===== src/rtl/dfm_pkg.sv =====
// dfm_pkg: shared types and constants for dataflow_perf_monitor.
//   dfm_state_t  per-channel handshake FSM state (encoding is visible in STATUS)
//   REG_*        readout register indices for rd_reg
//   STAT_*       STATUS register field positions
//   sat_inc      saturating increment for any counter width up to SAT_MAX_W
package dfm_pkg;

  typedef enum logic [1:0] {
    ST_IDLE      = 2'd0,
    ST_RUN       = 2'd1,
    ST_DONE_WAIT = 2'd2
  } dfm_state_t;

  localparam logic [2:0] REG_TXN      = 3'd0;
  localparam logic [2:0] REG_BUSY     = 3'd1;
  localparam logic [2:0] REG_BLOCK    = 3'd2;
  localparam logic [2:0] REG_LAST_LAT = 3'd3;
  localparam logic [2:0] REG_MAX_LAT  = 3'd4;
  localparam logic [2:0] REG_ITER     = 3'd5;
  localparam logic [2:0] REG_STATUS   = 3'd6;

  // One sticky overflow flag per counter register 0..5.
  localparam int unsigned NUM_CNT = 6;

  localparam int unsigned STAT_STATE_LSB = 0;
  localparam int unsigned STAT_STATE_W   = 2;
  localparam int unsigned STAT_OVF_LSB   = 2;

  localparam int unsigned SAT_MAX_W = 48;

  // Increment v, holding at 2^w-1. Callers zero-extend into SAT_MAX_W bits
  // and truncate the result back to their own width.
  function automatic logic [SAT_MAX_W-1:0] sat_inc(input logic [SAT_MAX_W-1:0] v,
                                                   input int unsigned        w);
    logic [SAT_MAX_W-1:0] top;
    top = {SAT_MAX_W{1'b1}} >> (SAT_MAX_W - w);
    return (v >= top) ? top : v + SAT_MAX_W'(1);
  endfunction

endpackage


===== src/rtl/dfm_channel.sv =====
// dfm_channel: one monitored ap_ctrl_hs handshake.
//   clock, reset        rising-edge clock, asynchronous active-low reset
//   enable, clear       counter update enable / synchronous counter+flag clear
//   ap_start, ap_done,
//   ap_continue         handshake observed on this channel
//   iter_valid          pre-qualified loop-iteration strobe
//   state, busy         FSM state and registered activity flag
//   txn .. iter_cnt     saturating counters (registers 0..5)
//   ovf                 sticky overflow flags, bit i belongs to register i
module dfm_channel
  import dfm_pkg::*;
#(
  parameter int unsigned CNT_W = 32
) (
  input  logic               clock,
  input  logic               reset,
  input  logic               enable,
  input  logic               clear,
  input  logic               ap_start,
  input  logic               ap_done,
  input  logic               ap_continue,
  input  logic               iter_valid,
  output dfm_state_t         state,
  output logic               busy,
  output logic [CNT_W-1:0]   txn,
  output logic [CNT_W-1:0]   busy_cnt,
  output logic [CNT_W-1:0]   block_cnt,
  output logic [CNT_W-1:0]   last_lat,
  output logic [CNT_W-1:0]   max_lat,
  output logic [CNT_W-1:0]   iter_cnt,
  output logic [NUM_CNT-1:0] ovf
);

  localparam logic [CNT_W-1:0] ONE = CNT_W'(1);

  function automatic logic [CNT_W-1:0] inc(input logic [CNT_W-1:0] v);
    return CNT_W'(sat_inc(SAT_MAX_W'(v), CNT_W));
  endfunction

  dfm_state_t         state_nxt;
  logic [CNT_W-1:0]   lat;
  logic [CNT_W-1:0]   lat_nxt;
  logic               complete;
  logic [CNT_W-1:0]   comp_lat;
  logic               comp_sat;
  logic               busy_inc;
  logic               block_inc;
  logic [NUM_CNT-1:0] ovf_set;

  always_comb begin
    state_nxt = state;
    lat_nxt   = lat;
    complete  = 1'b0;
    comp_lat  = '0;
    comp_sat  = 1'b0;
    busy_inc  = 1'b0;
    block_inc = 1'b0;
    if (state == ST_RUN) begin
      busy_inc = 1'b1;
      lat_nxt  = inc(lat);
      if (ap_done) begin
        complete  = 1'b1;
        comp_lat  = inc(lat);
        comp_sat  = (lat == '1);
        state_nxt = ap_continue ? ST_IDLE : ST_DONE_WAIT;
      end
    end else if (state == ST_IDLE || ap_continue) begin
      // IDLE, or DONE_WAIT being released this cycle: both can launch a new
      // transaction, including a same-cycle start/done of latency 1.
      state_nxt = ST_IDLE;
      if (ap_start) begin
        busy_inc = 1'b1;
        lat_nxt  = ONE;
        if (ap_done) begin
          complete  = 1'b1;
          comp_lat  = ONE;
          state_nxt = ap_continue ? ST_IDLE : ST_DONE_WAIT;
        end else begin
          state_nxt = ST_RUN;
        end
      end
    end else begin
      block_inc = 1'b1;
    end
  end

  always_comb begin
    ovf_set               = '0;
    ovf_set[REG_TXN]      = complete && (txn == '1);
    ovf_set[REG_BUSY]     = busy_inc && (busy_cnt == '1);
    ovf_set[REG_BLOCK]    = block_inc && (block_cnt == '1);
    ovf_set[REG_LAST_LAT] = complete && comp_sat;
    ovf_set[REG_MAX_LAT]  = complete && comp_sat;
    ovf_set[REG_ITER]     = iter_valid && (iter_cnt == '1);
  end

  // busy covers every cycle a transaction occupies (including the start
  // cycle seen in IDLE), presented one cycle later.
  always_ff @(posedge clock or negedge reset) begin
    if (!reset) begin
      state <= ST_IDLE;
      lat   <= '0;
      busy  <= 1'b0;
    end else begin
      state <= state_nxt;
      lat   <= lat_nxt;
      busy  <= (state != ST_IDLE) || ap_start;
    end
  end

  always_ff @(posedge clock or negedge reset) begin
    if (!reset) begin
      txn       <= '0;
      busy_cnt  <= '0;
      block_cnt <= '0;
      last_lat  <= '0;
      max_lat   <= '0;
      iter_cnt  <= '0;
      ovf       <= '0;
    end else if (clear) begin
      txn       <= '0;
      busy_cnt  <= '0;
      block_cnt <= '0;
      last_lat  <= '0;
      max_lat   <= '0;
      iter_cnt  <= '0;
      ovf       <= '0;
    end else if (enable) begin
      if (complete) begin
        txn      <= inc(txn);
        last_lat <= comp_lat;
        if (comp_lat > max_lat) max_lat <= comp_lat;
      end
      if (busy_inc)   busy_cnt  <= inc(busy_cnt);
      if (block_inc)  block_cnt <= inc(block_cnt);
      if (iter_valid) iter_cnt  <= inc(iter_cnt);
      ovf <= ovf | ovf_set;
    end
  end

endmodule


===== src/rtl/dataflow_perf_monitor.sv =====
// dataflow_perf_monitor: multi-channel ap_ctrl_hs performance counters.
//   clock, reset          rising-edge clock, asynchronous active-low reset
//   enable                1 = counters update, 0 = counters frozen
//   clear                 zero all counters and overflow flags
//   ap_start/ready/done/continue, iter_valid   per-channel observed signals
//   rd_ch, rd_reg         readout select (channel, register)
//   rd_data               selected value, registered, 1-cycle latency
//   busy                  per-channel activity flag
module dataflow_perf_monitor
  import dfm_pkg::*;
#(
  parameter  int unsigned NUM_CH = 4,
  parameter  int unsigned CNT_W  = 32,
  localparam int unsigned CH_W   = (NUM_CH > 1) ? $clog2(NUM_CH) : 1
) (
  input  logic              clock,
  input  logic              reset,
  input  logic              enable,
  input  logic              clear,
  input  logic [NUM_CH-1:0] ap_start,
  input  logic [NUM_CH-1:0] ap_ready,
  input  logic [NUM_CH-1:0] ap_done,
  input  logic [NUM_CH-1:0] ap_continue,
  input  logic [NUM_CH-1:0] iter_valid,
  input  logic [CH_W-1:0]   rd_ch,
  input  logic [2:0]        rd_reg,
  output logic [CNT_W-1:0]  rd_data,
  output logic [NUM_CH-1:0] busy
);

  dfm_state_t         state     [NUM_CH];
  logic [CNT_W-1:0]   txn       [NUM_CH];
  logic [CNT_W-1:0]   busy_cnt  [NUM_CH];
  logic [CNT_W-1:0]   block_cnt [NUM_CH];
  logic [CNT_W-1:0]   last_lat  [NUM_CH];
  logic [CNT_W-1:0]   max_lat   [NUM_CH];
  logic [CNT_W-1:0]   iter_cnt  [NUM_CH];
  logic [NUM_CNT-1:0] ovf       [NUM_CH];
  logic [CNT_W-1:0]   sel;

  // Start acceptance is implied by the FSM state, so ap_ready carries no
  // extra information; it stays on the port list for handshake wiring.
  logic unused_ready;
  always_comb unused_ready = ^ap_ready;

  for (genvar g = 0; g < NUM_CH; g++) begin : g_ch
    dfm_channel #(.CNT_W(CNT_W)) u_ch (
      .clock       (clock),
      .reset       (reset),
      .enable      (enable),
      .clear       (clear),
      .ap_start    (ap_start[g]),
      .ap_done     (ap_done[g]),
      .ap_continue (ap_continue[g]),
      .iter_valid  (iter_valid[g]),
      .state       (state[g]),
      .busy        (busy[g]),
      .txn         (txn[g]),
      .busy_cnt    (busy_cnt[g]),
      .block_cnt   (block_cnt[g]),
      .last_lat    (last_lat[g]),
      .max_lat     (max_lat[g]),
      .iter_cnt    (iter_cnt[g]),
      .ovf         (ovf[g])
    );
  end

  always_comb begin
    sel = '0;
    if (32'(rd_ch) < NUM_CH) begin
      case (rd_reg)
        REG_TXN:      sel = txn[rd_ch];
        REG_BUSY:     sel = busy_cnt[rd_ch];
        REG_BLOCK:    sel = block_cnt[rd_ch];
        REG_LAST_LAT: sel = last_lat[rd_ch];
        REG_MAX_LAT:  sel = max_lat[rd_ch];
        REG_ITER:     sel = iter_cnt[rd_ch];
        REG_STATUS: begin
          sel[STAT_STATE_LSB +: STAT_STATE_W] = state[rd_ch];
          sel[STAT_OVF_LSB +: NUM_CNT]        = ovf[rd_ch];
        end
        default:      sel = '0;
      endcase
    end
  end

  always_ff @(posedge clock or negedge reset) begin
    if (!reset) rd_data <= '0;
    else        rd_data <= sel;
  end

endmodule


===== config.mk =====
export PLATFORM = ihp-sg13g2
export DESIGN_NAME = dataflow_perf_monitor
export DESIGN_NICKNAME = d
export VERILOG_FILES = /design/src/rtl/dfm_pkg.sv /design/src/rtl/dfm_channel.sv /design/src/rtl/dataflow_perf_monitor.sv
export SDC_FILE = /design/constraint.sdc
export NUM_CORES = 2
export LEC_CHECK = 0
export BUFFER_PORTS_ARGS = -buffer_cell sg13g2_buf_2
export CAP_MARGIN = 10
export CORE_MARGIN = 20
export CORE_UTILIZATION = 50
export CTS_CLUSTER_DIAMETER = 50
export DETAILED_ROUTE_END_ITERATION = 10
export GPL_TIMING_DRIVEN = 0
export PLACE_DENSITY = 0.72
export SKIP_CTS_REPAIR_TIMING = 1
export SYNTH_ARGS = -nofsm -noshare
export SYNTH_HDL_FRONTEND = slang
export SYNTH_SLANG_ARGS = --single-unit
export TNS_END_PERCENT = 30

===== constraint.sdc =====
create_clock -name clock -period 6.6 [get_ports clock]
set_input_delay 0.99 -clock clock [delete_from_list [all_inputs] [get_ports clock]]
set_output_delay 0.99 -clock clock [all_outputs]
set_load 0.1 [all_outputs]

==> metrics.cfg <==
[sta]
timing.final.ws_setup_ns=1.60
fin_tns_setup_ns=0
drv_fanout=2
maxSlewHeadroom_pct=42.9
finalCritPeriodShare_pct=75.7
finalHoldViolations=0
setup_violations=0
holdWs_ns=0.290
finClkSkew_ns=0.0306
slew_violations=0
rsz0062_at_grt=no
tightest_slew_ns=1.43
fmax_mhz=200
fin_crit_ns=5.00

[clock_tree]
cts-buffers-inserted=211
root_buffer=buf_16
clk_latency_ns=0.44
clk_pin_slew_worst_paths_ns=0.02
htreeDepth=5
cts.path.max_buffers=4
cts_num_sinks=964
cts_tree=built

[global_routing]
grt_pass1_vias=58100
grt_max_degree=17
antenna_found_initial=6
grtUsageTotal_pct=15.7
grt-ovfl-total=0
grt_pass1_wl_um=484000

[power_and_ir_drop]
p_comb_share_pct=8.9
p_sw_w=0.00327
leakage_nw=6930
powerDensity_nw_per_um2=131
pwr-share-seq_pct=46.4
p_int_w=0.0140
vdd_drop_max_mv=6.54
clkPwrFrac_pct=44.7
switching_share_pct=18.9

[route]
ant_nets=0
dr.pass1.iters=6
wl_per_cell_um=40.1
vias_per_cell=7.37
drt_iter0_drc=6969
drcViolationCount=0
num_vias=63000
drt-total-wl_um=342000

[floorplanning]
initial_core_util_pct=50.6
die_w_um=521
pin_count=65
die_h_um=521
tapCellCount=0
fp.coreArea_um2=229000
die_area_um2=271000
rows=126

[cells_and_area]
nets=8461
drive_gt1_share_pct=7.68
fin_area_um2=132000
syn2layout_area_growth_pct=13.9
n_fill_cell=11900
fin_util_pct=57.6

[synth]
yosysTopAreaCell=dfrbpq_1
syn_nets=7643
syn_avg_cell_area_um2=15.2
synthTopCellsByCount=buf_1 (1018), dfrbpq_1 (964), o21ai_1 (909)
netlist_area_um2=116000
yosys_warnings=1
synth_top_area_share_pct=40.8
synthCells=7614
yosysMostFrequentCell=buf_1
ys_seq_elements=964
seq_area_frac_synth_pct=40.8
synth_ff_type=dfrbpq_1
ys_types=37
synth_area_leaders=dfrbpq_1 (41%), o21ai_1 (7.1%), mux4_1 (6.7%)

[critical_path]
cp.arrival_ns=5.29
crit_path_end_kind=flip-flop
critPathMaxStageDelay_ns=1.11
path_buf_inv=11
critical_path_class=primary input to flip-flop
worstPathRequired_ns=6.89
cp_top_family=buffers and inverters
cpMostUsedCell=buf_1
critPathSlowestCell=nor4_1
rr_startpoint=g_ch[0].u_ch.lat[4]$_DFFE_PN0P_
cp-start-kind=primary input
cp_max_fo=8
crit_path_start=ap_done[0]
cp_cell_sequence=buf_1 -> buf_2 -> buf_1 -> nand3b_1 -> buf_1 -> buf_2 -> buf_1 -> nor4_1 -> nor2_1 -> o21ai_1 -> a22oi_1 -> o21ai_1 -> a221oi_1 -> a221oi_1 -> buf_8 -> buf_1 -> nand2_2 -> buf_8 -> buf_16 -> buf_1 -> o21ai_1

[placement]
placed_area_um2=120000
globalplace.congestion=0.664
portBuffers=46
place_ws_ns=1.18
dp_hpwl_um=277000

[worst_hold_path]
hold_class=flip-flop to flip-flop
min_from=g_ch[1].u_ch.last_lat[19]$_DFFE_PN0P_

[run_status]
status=finished with violations
violations=fanout limit

[run]
max-cap-violations=0

## cell usage in the layout (no fill, tap or decap), types with 91 or more instances in the layout
| cell | netlist | final |
|---|---|---|
| buf_2 | 174 | 220 |
| and2_1 | 179 | 179 |
| buf_16 | 3 | 234 |
| nand2_1 | 608 | 608 |
| nor2_1 | 466 | 466 |
| mux4_1 | 202 | 202 |
| a22oi_1 | 204 | 204 |
| nand2b_1 | 111 | 111 |
| nor4_1 | 94 | 94 |
| nand4_1 | 182 | 182 |
| o21ai_1 | 909 | 909 |
| nor3_1 | 194 | 194 |
| xor2_1 | 172 | 172 |
| a21o_1 | 123 | 123 |
| nand3_1 | 285 | 285 |
| inv_1 | 347 | 375 |
| a21oi_1 | 438 | 438 |
| and4_1 | 91 | 91 |
| dfrbpq_1 | 964 | 964 |
| xnor2_1 | 259 | 259 |
| buf_1 | 1018 | 1577 |
| mux2_1 | 100 | 100 |
## kinds of logic after synthesis
kind of cell           Yosys count  synth area share [%]
AO/OA/AOI/OAI                 1745                  14.7
XOR/XNOR                       431                  5.41
buffers and inverters         1646                  11.0
flip-flops                     964                  40.8
multiplexers                   302                  8.22
AND/OR/NAND/NOR               2526                  19.8
## metal layers
| layer | GRT usage [%] | wire [um] | vias to the layer above |
|---|---|---|---|
| Metal5 | 0.672 | 5550 | - |
| Metal4 | 3.19 | 42000 | 283 |
| Metal1 | - | - | 28700 |
| Metal2 | 35.8 | 146000 | 29700 |
| Metal3 | 24.5 | 149000 | 4263 |
## per-stage QoR
step | cells | total power, W
6_report | 8547 | 0.0173
5_1_grt | 8540 | 0.0176
4_1_cts | 8540 | 0.0172
3_5_place_dp | 8219 | 0.00958
3_3_place_gp | 7660 | 0.00976
2_1_floorplan | 7614 | 0.00902
## worst reg2reg max path, stage delays in order (launching register included)
cell      delay (ns)
dfrbpq_1        0.18
buf_4           0.10
buf_1           0.16
nand4_1         0.20
or4_1           0.22
buf_1           0.13
buf_4           0.11
buf_1           0.17
nor4_1          1.14
nor2_1          0.31
o21ai_1         0.15
a22oi_1         0.13
o21ai_1         0.13
a221oi_1        0.13
a221oi_1        0.25
buf_8           0.13
buf_1           0.21
nand2_2         0.10
buf_8           0.11
buf_16          0.07
buf_1           0.15
o21ai_1         0.12
## sequential cells by signal, summed over array words and instances, names as in the netlist
name	flops
g_ch.u_ch.block_cnt	128
g_ch.u_ch.busy	4
g_ch.u_ch.busy_cnt	128
g_ch.u_ch.iter_cnt	128
g_ch.u_ch.last_lat	128
g_ch.u_ch.lat	128
g_ch.u_ch.max_lat	128
g_ch.u_ch.ovf	24
g_ch.u_ch.state	8
g_ch.u_ch.txn	128
rd_data	32
## cell type report
cell class                 instances  area (um2)  share of cell area [%]
multi-input combinational       5004       55700                    42.3
clock inverter                    66         483                   0.366
antenna                            7        38.1                  0.0289
sequential                       964       47200                    35.8
inverter                         347        1890                    1.43
buffer                          1299       10900                    8.26
timing repair buffer             605        4470                    3.40
clock buffer                     255       11000                    8.38
## power groups by stage
stage | logic [W] | registers [W] | clock network, W
finish | 0.00153 | 0.00803 | 0.00774
global route | 0.00161 | 0.00804 | 0.00794
CTS | 0.00149 | 0.00803 | 0.00768
detailed placement | 0.00149 | 0.00810 | 0
global placement | 0.00134 | 0.00842 | 0
floorplan | 0.000923 | 0.00810 | 0
## final timing paths
path                                                         end  slack (ns)  cells after the start
max in group asynchronous  g_ch[0].u_ch.last_lat[30]$_DFFE_PN0P_        3.96                      7
min reg2reg                g_ch[1].u_ch.last_lat[19]$_DFFE_PN0P_        0.29                      2
max reg2reg                 g_ch[0].u_ch.max_lat[28]$_DFFE_PN0P_        2.07                     21
max                         g_ch[0].u_ch.max_lat[28]$_DFFE_PN0P_        1.60                     21
min in group asynchronous    g_ch[1].u_ch.max_lat[3]$_DFFE_PN0P_        1.54                      4
min                        g_ch[1].u_ch.last_lat[19]$_DFFE_PN0P_        0.29                      2
No activity file was read; power rests on OpenSTA's default activity.
